===== config.mk =====
export PLATFORM = asap7
export DESIGN_NAME = pipe_stage_reg
export DESIGN_NICKNAME = d
export VERILOG_FILES = /design/src/rtl/pipe_stage_reg_pkg.sv /design/src/rtl/pipe_stage_reg_skid.sv /design/src/rtl/pipe_stage_reg.sv
export SDC_FILE = /design/constraint.sdc
export NUM_CORES = 1
export LEC_CHECK = 0
export ABC_AREA = 0
export BUFFER_PORTS_ARGS = -buffer_cell BUFx2_ASAP7_75t_R
export CAP_MARGIN = 20
export CORE_MARGIN = 0.75
export CORE_UTILIZATION = 40
export CORNER = TC
export DETAILED_ROUTE_END_ITERATION = 10
export PLACE_DENSITY = 0.69
export SYNTH_ARGS = -nofsm -noshare
export SYNTH_HDL_FRONTEND = slang
export SYNTH_SLANG_ARGS = --single-unit

===== constraint.sdc =====
# times in ps, capacitances in fF
create_clock -name clk -period 175 [get_ports clk]
set_input_delay 26.25 -clock clk [delete_from_list [all_inputs] [get_ports clk]]
set_output_delay 26.25 -clock clk [all_outputs]
set_load 0.5 [all_outputs]

===== src/rtl/pipe_stage_reg_pkg.sv =====
`default_nettype none
// ============================================================================
// Module      : pipe_stage_reg_pkg
// Description : Shared MIPS pipeline constants used by pipe_stage_reg and the
//               stages that instantiate it: control-bit positions, the NOP
//               control encoding, the sticky halt mask, per-stage bundle
//               widths and the occupancy counter width.
// Revision    : 1.0 - initial release
// ============================================================================
package pipe_stage_reg_pkg;

    // Control-bundle bit positions
    localparam int CTRL_REG_WRITE_BIT  = 0;
    localparam int CTRL_MEM_READ_BIT   = 1;
    localparam int CTRL_MEM_WRITE_BIT  = 2;
    localparam int CTRL_MEM_TO_REG_BIT = 3;
    localparam int CTRL_HALT_BIT       = 11;

    localparam int MIPS_CTRL_W = 12;

    // NOP: reg_write, mem_read and mem_write all deasserted
    localparam logic [MIPS_CTRL_W-1:0] MIPS_CTRL_NOP    = '0;
    localparam logic [MIPS_CTRL_W-1:0] STICKY_HALT_MASK =
        MIPS_CTRL_W'(1) << CTRL_HALT_BIT;

    // Per-stage bundle widths
    localparam int IF_ID_DATA_W  = 64;
    localparam int IF_ID_CTRL_W  = MIPS_CTRL_W;
    localparam int ID_EX_DATA_W  = 128;
    localparam int ID_EX_CTRL_W  = MIPS_CTRL_W;
    localparam int EX_MEM_DATA_W = 112;
    localparam int EX_MEM_CTRL_W = MIPS_CTRL_W;
    localparam int MEM_WB_DATA_W = 80;
    localparam int MEM_WB_CTRL_W = MIPS_CTRL_W;

    // Stage holds at most two entries
    localparam int OCC_W = 2;

endpackage : pipe_stage_reg_pkg
`default_nettype wire


===== src/rtl/pipe_stage_reg_skid.sv =====
`default_nettype none
// ============================================================================
// Module      : pipe_skid_buf
// Description : Single skid entry (valid, data, ctrl) sitting behind the main
//               entry of pipe_stage_reg. Only instantiated when
//               PIPE_STAGE_SKID_EN is defined.
// Ports       : clk, reset   - clock, synchronous active-high reset
//               clear        - invalidate the entry (flush)
//               load         - capture load_data/load_ctrl
//               unload       - entry moved to main this cycle
//               valid/data/ctrl - stored entry
// Revision    : 1.0 - initial release
// ============================================================================
module pipe_skid_buf #(
    parameter int DATA_W = 128,
    parameter int CTRL_W = 12
) (
    input  logic              clk,
    input  logic              reset,
    input  logic              clear,
    input  logic              load,
    input  logic              unload,
    input  logic [DATA_W-1:0] load_data,
    input  logic [CTRL_W-1:0] load_ctrl,
    output logic              valid,
    output logic [DATA_W-1:0] data,
    output logic [CTRL_W-1:0] ctrl
);
    import pipe_stage_reg_pkg::*;

    logic              r_valid;
    logic [DATA_W-1:0] r_data;
    logic [CTRL_W-1:0] r_ctrl;

    // Load wins over unload: a drain into main with a simultaneous new input
    // refills the skid in the same cycle.
    always_ff @(posedge clk) begin
        if (reset || clear) begin
            r_valid <= 1'b0;
            r_data  <= '0;
            r_ctrl  <= '0;
        end else if (load) begin
            r_valid <= 1'b1;
            r_data  <= load_data;
            r_ctrl  <= load_ctrl;
        end else if (unload) begin
            r_valid <= 1'b0;
            r_data  <= '0;
            r_ctrl  <= '0;
        end
    end

    assign valid = r_valid;
    assign data  = r_data;
    assign ctrl  = r_ctrl;

endmodule : pipe_skid_buf
`default_nettype wire


===== src/rtl/pipe_stage_reg.sv =====
`default_nettype none
// ============================================================================
// Module      : pipe_stage_reg
// Description : Generic inter-stage pipeline register with valid/ready
//               handshake, flush-to-NOP with sticky control bits, and an
//               optional skid entry (macro PIPE_STAGE_SKID_EN) that makes
//               in_ready a registered signal.
// Ports       : clk, reset            - clock, synchronous active-high reset
//               flush                 - drop contents, keep sticky bits
//               in_valid/in_ready     - upstream handshake
//               in_data/in_ctrl       - upstream bundles
//               out_valid/out_ready   - downstream handshake
//               out_data/out_ctrl     - registered bundles (0 / CTRL_NOP when
//                                       empty)
//               occupancy             - held entries (0..2)
// Revision    : 1.0 - initial release
// ============================================================================
module pipe_stage_reg
    import pipe_stage_reg_pkg::*;
#(
    parameter int                DATA_W      = 128,
    parameter int                CTRL_W      = 12,
    parameter logic [CTRL_W-1:0] CTRL_NOP    = '0,
    parameter logic [CTRL_W-1:0] STICKY_MASK = '0
) (
    input  logic              clk,
    input  logic              reset,
    input  logic              flush,
    input  logic              in_valid,
    output logic              in_ready,
    input  logic [DATA_W-1:0] in_data,
    input  logic [CTRL_W-1:0] in_ctrl,
    output logic              out_valid,
    input  logic              out_ready,
    output logic [DATA_W-1:0] out_data,
    output logic [CTRL_W-1:0] out_ctrl,
    output logic [OCC_W-1:0]  occupancy
);

    logic              r_main_valid;
    logic [DATA_W-1:0] r_main_data;
    logic [CTRL_W-1:0] r_main_ctrl;

    logic              w_skid_valid;
    logic [DATA_W-1:0] w_skid_data;
    logic [CTRL_W-1:0] w_skid_ctrl;

    logic              w_in_xfer;
    logic              w_main_free;
    logic [CTRL_W-1:0] w_sticky;

    // Main can take a new entry when it is empty or its entry leaves now
    assign w_main_free = !r_main_valid || out_ready;
    assign w_in_xfer   = in_valid && in_ready;
    assign w_sticky    = in_ctrl & STICKY_MASK;

`ifdef PIPE_STAGE_SKID_EN
    // Registered ready: only the skid flop gates acceptance, so out_ready has
    // no combinational path here. Flush always consumes the upstream entry.
    assign in_ready = !w_skid_valid || flush;

    pipe_skid_buf #(
        .DATA_W (DATA_W),
        .CTRL_W (CTRL_W)
    ) u_skid (
        .clk       (clk),
        .reset     (reset),
        .clear     (flush),
        .load      (w_in_xfer && !flush && (!w_main_free || w_skid_valid)),
        .unload    (w_main_free && w_skid_valid && !flush),
        .load_data (in_data),
        .load_ctrl (in_ctrl),
        .valid     (w_skid_valid),
        .data      (w_skid_data),
        .ctrl      (w_skid_ctrl)
    );
`else
    assign in_ready     = w_main_free || flush;
    assign w_skid_valid = 1'b0;
    assign w_skid_data  = '0;
    assign w_skid_ctrl  = '0;
`endif

    // Main entry. Whenever it is invalid the data/ctrl flops hold 0/CTRL_NOP
    // so the outputs can be driven straight from the flops.
    always_ff @(posedge clk) begin
        if (reset) begin
            r_main_valid <= 1'b0;
            r_main_data  <= '0;
            r_main_ctrl  <= CTRL_NOP;
        end else if (flush) begin
            if (in_valid && (w_sticky != '0)) begin
                r_main_valid <= 1'b1;
                r_main_data  <= '0;
                r_main_ctrl  <= CTRL_NOP | w_sticky;
            end else begin
                r_main_valid <= 1'b0;
                r_main_data  <= '0;
                r_main_ctrl  <= CTRL_NOP;
            end
        end else if (w_main_free) begin
            if (w_skid_valid) begin
                // Skid is older than anything upstream: it goes first
                r_main_valid <= 1'b1;
                r_main_data  <= w_skid_data;
                r_main_ctrl  <= w_skid_ctrl;
            end else if (w_in_xfer) begin
                r_main_valid <= 1'b1;
                r_main_data  <= in_data;
                r_main_ctrl  <= in_ctrl;
            end else begin
                r_main_valid <= 1'b0;
                r_main_data  <= '0;
                r_main_ctrl  <= CTRL_NOP;
            end
        end
    end

    assign out_valid = r_main_valid;
    assign out_data  = r_main_data;
    assign out_ctrl  = r_main_ctrl;
    assign occupancy = {1'b0, r_main_valid} + {1'b0, w_skid_valid};

endmodule : pipe_stage_reg
`default_nettype wire


==> results of run 1 <==
==> critical path: stages, from the launching register on <==
cell	delay (ps)
DFFHQNx3	74
BUFx12f	24
BUFx12f	16
OR3x1	26
BUFx3	18
==> where the power goes <==
part	total [mW]	internal, mW	switching (mW)
Combinational	0.537	0.321	0.216
Sequential	1.00	0.989	0.0163
Clock	0.890	0.486	0.405
Total	2.43	1.80	0.637
==> cell type report <==
cell class | instances | area, sq um
Clock buffer | 21 | 3.966
Clock inverter | 9 | 0.7436
Fill cell | 1107 | 96.11
Inverter | 141 | 6.197
Multi-Input combinational cell | 424 | 55.01
Sequential cell | 141 | 41.14
Tap cell | 122 | 3.558
Tie cell | 1 | 0.04374
Timing Repair Buffer | 711 | 68.04
==> per-layer routing <==
layer  routed length [microns]  vias to the layer above
M5                         113                        2
M4                         399                      170
M7                           0                        -
M3                        1543                      829
M2                        1133                     5374
M1                           -                     3999
M6                           0                        0
==> what timing repair did <==
action	CTS	global route
endpoints found under the hold margin	140	0
gates cloned	22	2
endpoints found under the setup margin	284	284
gates resized for setup	255	25
setup buffers	138	73
pin swaps	29	3
hold buffers	140	0
==> logic make-up after synthesis <==
family	Yosys count	share of synthesized area
compound gates	281	0.2741
buf+inv	237	0.1560
simple gates	143	0.2027
flops	141	0.3669
other cells	1	0.0003903
==> worst min-delay path by stage <==
stage,endpoint,cells after the start,slack [ps],start
finish,out_valid$_SDFFE_PP0P_,3,6,in_valid
global route,out_valid$_SDFFE_PP0P_,3,3,in_valid
CTS,out_valid$_SDFFE_PP0P_,3,3,in_valid
detailed placement,out_data[121]$_SDFFE_PP0P_,2,76,out_data[121]$_SDFFE_PP0P_
global placement,out_ctrl[11]$_SDFFE_PP0P_,2,75,out_ctrl[11]$_SDFFE_PP0P_
floorplan,out_valid$_SDFFE_PP0P_,2,62,in_valid
==> registers in the layout, summed over array words and instances (netlist names) <==
register and cells:
out_valid 1, out_ctrl 12, out_data 128
==> synth_stat cells (all sizes together) <==
cell	count	share of area
DFFHQN	141	0.37
BUF	96	0.10
OA21	141	0.13
NOR2	2	0.0016
TIELO	1	0.00039
OA211	140	0.15
NOR3	140	0.20
OR3	1	0.00078
INV	141	0.055
==> cell usage in the layout (no fill, tap or decap) <==
| master | n |
|---|---|
| NOR3x2 | 12 |
| BUFx2 | 284 |
| BUFx12f | 39 |
| OA211x2 | 140 |
| INVx5 | 3 |
| BUFx4 | 1 |
| BUFx4f | 3 |
| BUFx10 | 19 |
| INVx3 | 7 |
| NOR3x1 | 128 |
| BUFx3 | 347 |
| BUFx8 | 2 |
| TIELOx1 | 1 |
| BUFx6f | 34 |
| INVx1 | 140 |
| BUFx16f | 2 |
| DFFHQNx1 | 140 |
| OR3x1 | 1 |
| DFFHQNx3 | 1 |
| OA21x2 | 141 |
| NOR2x1 | 2 |
| BUFx24 | 1 |
==> per-stage QoR <==
step | utilization | hold slack, ps
3_3_place_gp | 0.4819 | 75.12
2_1_floorplan | - | 61.73
6_report | 0.6503 | 5.715
4_1_cts | 0.6203 | 3.447
3_5_place_dp | 0.4819 | 75.68
5_1_grt | 0.6503 | 2.584
==> impl_metrics.json, run 1 <==
{
  "outcome": "finished with violations",
  "violations": "negative setup slack",
  "p_leak_nw": 205.1,
  "wire_per_inst_microns": 2.032,
  "cap_violations": 0,
  "vias": 10374,
  "path_class": "reg -> out",
  "groute.layer.m2.usage": 0.2515,
  "synth_cells": 803,
  "min_period_ps": 269.5,
  "m3_usage": 0.2176,
  "placed_area_sq_um": 132.4,
  "cts-htree-levels": 4,
  "yosysSeqAreaShare": 0.3669,
  "finalNetCount": 1582,
  "cts_sinks": 141,
  "grt.busiest_layer": "M2",
  "worstReg2RegEnd": "out_data[111]$_SDFFE_PP0P_",
  "hold_violations": 0,
  "core_sq_um": 274.8,
  "synth.ff_latch_count": 141,
  "netlist-cell-type-count": 14,
  "syn_avg_cell_area_sq_um": 0.1396,
  "setup_viol": 284,
  "setup_slack_ps": -94.54,
  "period_share": 1.540,
  "insertion_delay_ps": 84,
  "die_area_sq_um": 332.6,
  "crit_path_end": "in_ready",
  "cp_max_fo": 2,
  "first_pass_iters": 4,
  "finalInstanceArea_sq_um": 178.7,
  "startpoint": "out_valid$_SDFFE_PP0P_",
  "die_x_microns": 18.24,
  "timing.fmax_ghz": 3.710,
  "hpwl_microns": 1752,
  "reg2reg_depth": 8,
  "cp-start-kind": "flop",
  "power_density_nw_per_um2": 13610,
  "drtIter0Drc": 154,
  "port_buffers": 287,
  "worstMarginPinSlew_ps": 103.8,
  "rsz0062_at_grt": "yes",
  "cts_buffers": 17,
  "yosysWarnings": 1,
  "grt_usage": 0.1086,
  "syn-cell-area_sq_um": 112.1,
  "maxSlewHeadroom": 0.6756,
  "drive_above_1_share": 0.7155,
  "syn_nets": 948,
  "num_rows": 61,
  "clkTransAtPathRegs_ps": 16,
  "dp_cells": 1168,
  "grt_pass1_wl_microns": 4648,
  "critPathCaptureType": "output pin",
  "drt-vias-per-instance": 6.608,
  "drt.antenna.violating_nets": 0,
  "initial_utilization": 0.4078,
  "slew_viol_final": 0,
  "antenna_cells": 0,
  "fp.dieH_microns": 18.24,
  "worstPathRequired_ps": 149,
  "r2r_setup_slack_ps": -86,
  "stdcell_count": 1570,
  "use_m4": 0.03275,
  "hp-class": "in -> reg",
  "syn_to_final_growth_pct": 59.45,
  "pin_count": 289,
  "gp_congestion": 0.5341,
  "fin_worst_skew_ps": 4.586,
  "dp_worst_setup_slack_ps": -36.22,
  "first_global_vias": 9653,
  "drc": 0,
  "grt-ovfl-total": 0,
  "cts_root_buffer": "BUFx4",
  "p_total_mw": 2.432,
  "grt_max_degree": 56,
  "reg2reg_from": "out_valid$_SDFFE_PP0P_",
  "critPathArrivalTime_ps": 243,
  "cts_buffer_depth": 2,
  "setup_tns_ps": -12786,
  "cts_tree": "built",
  "wl_microns": 3190,
  "irDropWorstVdd_mv": 8.904
}
(Power assumes the default switching activity.)
==> inputs of run 2 (changes only) <==
--- a/config.mk
+++ b/config.mk
@@ -8,6 +8,7 @@
 export ABC_AREA = 0
 export BUFFER_PORTS_ARGS = -buffer_cell BUFx2_ASAP7_75t_R
 export CAP_MARGIN = 20
+export CORE_ASPECT_RATIO = 2
 export CORE_MARGIN = 0.75
 export CORE_UTILIZATION = 40
 export CORNER = TC
==> run 2 against run 1 <==
Net effect: the flow still finishes with violations (negative setup slack); utilization is 5.0 points lower; wire length is 7.7% lower; sequential share of layout area is 1.6 points higher; critical path depth stayed put; global-route usage is 1.0 points lower; via count is 8.8% lower; cell count is 6.1% lower; critical path type unchanged; largest cell class unchanged.
==> impl_metrics.json, run 2 (same netlist as run 1, synthesis figures left out) <==
{
  "irDropWorstVdd_mv": 6.259,
  "cap_violations": 0,
  "final_common_cell": "BUFx3",
  "finalNetCount": 1432,
  "first_pass_iters": 4,
  "critPathArrivalTime_ps": 237,
  "cts-htree-levels": 4,
  "vias": 9459,
  "cp_cell_sequence": "BUFx6f > BUFx12f > OR3x1 > BUFx3",
  "clkTransAtPathRegs_ps": 12,
  "path_class": "reg -> out",
  "cpPeakStageDelay_ps": 70,
  "syn_to_final_growth_pct": 48.88,
  "p_leak_nw": 182.2,
  "grt_max_degree": 51,
  "grt_usage": 0.09852,
  "fp.dieH_microns": 25.17,
  "critPathTopFamily": "flip-flops",
  "mostFrequentLayoutCells": "BUFx3 (273), BUFx2 (222), OA21x2 (141)",
  "cts_sinks": 141,
  "hpwl_microns": 1890,
  "path_buf_inv": 3,
  "setup_viol": 283,
  "insertion_delay_ps": 78,
  "power_density_nw_per_um2": 16430,
  "crit_cells": 4,
  "fin_worst_skew_ps": 5.372,
  "port_buffers": 287,
  "drive_above_1_share": 0.6738,
  "core_sq_um": 277.8,
  "initial_utilization": 0.4035,
  "hold_violations": 0,
  "wire_per_inst_microns": 1.998,
  "worstMarginPinSlew_ps": 72.61,
  "sequential_cell_area_sq_um": 41.14,
  "pin_count": 289,
  "cts_buffers": 17,
  "antenna_cells": 0,
  "setup_slack_ps": -87.98,
  "die_x_microns": 13.34,
  "holdPathStages": 3,
  "first_global_vias": 8627,
  "cpMaxStageDelayCell": "DFFHQNx3",
  "gp_congestion": 0.5622,
  "critPathCaptureType": "output pin",
  "cp_max_fo": 2,
  "multi_input_area_sq_um": 53.44,
  "cp-start-kind": "flop",
  "timing.fmax_ghz": 3.803,
  "hp-class": "in -> reg",
  "violations": "negative setup slack",
  "num_rows": 87,
  "drtIter0Drc": 197,
  "maxSlewHeadroom": 0.7731,
  "wl_microns": 2945,
  "grt_pass1_wl_microns": 4252,
  "placed_area_sq_um": 135.3,
  "die_area_sq_um": 335.7,
  "reg2reg_depth": 6,
  "largest_register_ffs": 128,
  "slew_viol_final": 0,
  "dp_worst_setup_slack_ps": -35.36,
  "cts_root_buffer": "BUFx8",
  "grt-ovfl-total": 0,
  "num-fill-cells": 1202,
  "worstPathRequired_ps": 149,
  "stdcell_count": 1474,
  "cts_buffer_depth": 2,
  "drt-vias-per-instance": 6.417,
  "cts_tree": "built",
  "period_share": 1.503,
  "dp_cells": 1224,
  "outcome": "finished with violations",
  "drc": 0,
  "min_period_ps": 263.0,
  "rsz0062_at_grt": "yes",
  "finalInstanceArea_sq_um": 166.9,
  "drt.antenna.violating_nets": 0,
  "setup_tns_ps": -9072
}
==> run 2: cell types whose count changed in the layout (fill, tap and decap cells not counted), sizes merged <==
cell and change:
BUF -145, INV -3
==> run 2: final timing paths <==
kind | startpoint | end | slack, ps
worst max-delay path | out_valid$_SDFFE_PP0P_ | in_ready | -88
worst min-delay path | in_data[10] | out_data[10]$_SDFFE_PP0P_ | 4
worst max register to register | out_valid$_SDFFE_PP0P_ | out_data[59]$_SDFFE_PP0P_ | -61
worst min register to register | out_ctrl[11]$_SDFFE_PP0P_ | out_ctrl[11]$_SDFFE_PP0P_ | 77
==> run 2: power breakdown <==
part	leakage (nW)	switching, mW	total, mW	internal (mW)
clock	11.0	0.452	1.27	0.814
sequential	31.3	0.0166	1.01	0.994
combinational	140	0.193	0.465	0.272
==> run 2: layout make-up <==
| class | instances | area share |
|---|---|---|
| Sequential cell | 141 | 0.2466 |
| Clock inverter | 6 | 0.003233 |
| Multi-Input combinational cell | 424 | 0.3203 |
| Timing Repair Buffer | 561 | 0.3218 |
| Tie cell | 1 | 0.0002621 |
| Clock buffer | 26 | 0.04028 |
| Tap cell | 174 | 0.03041 |
| Inverter | 141 | 0.03714 |
==> run 2: stage by stage <==
| step | hold slack, ps | util | power, mW |
|---|---|---|---|
| after floorplan | 61.73 | - | 1.298 |
| after global placement | 75.14 | 0.4872 | 1.388 |
| after detailed placement | 74.77 | 0.4872 | 1.390 |
| after CTS | 0.04746 | 0.5503 | 2.697 |
| after global routing | 0.08887 | 0.6006 | 2.805 |
| final | 3.877 | 0.6006 | 2.741 |
==> run 2: what timing repair did <==
item | 4_1_cts | 5_1_grt
setup endpoints to repair | 282 | 283
setup buffers | 24 | 104
hold buffers | 57 | 19
endpoints found under the hold margin | 57 | 19
pin swaps | 2 | 2
gates resized for setup | 88 | 125
cloned | 7 | 7
==> run 2: metal layers <==
layer  track usage  wire length, microns
M2          0.1925                   994
M3          0.2101                  1577
M4         0.03769                   254
M5         0.03917                   120
M6               0                     0
M7               0                     0
==> run 2: worst reg2reg max path, stage by stage (launching register included) <==
cell      delay (ps)
DFFHQNx3          70
BUFx6f            24
BUFx3             25
BUFx12f           23
BUFx12f           31
OA211x2           32
OA21x2            24
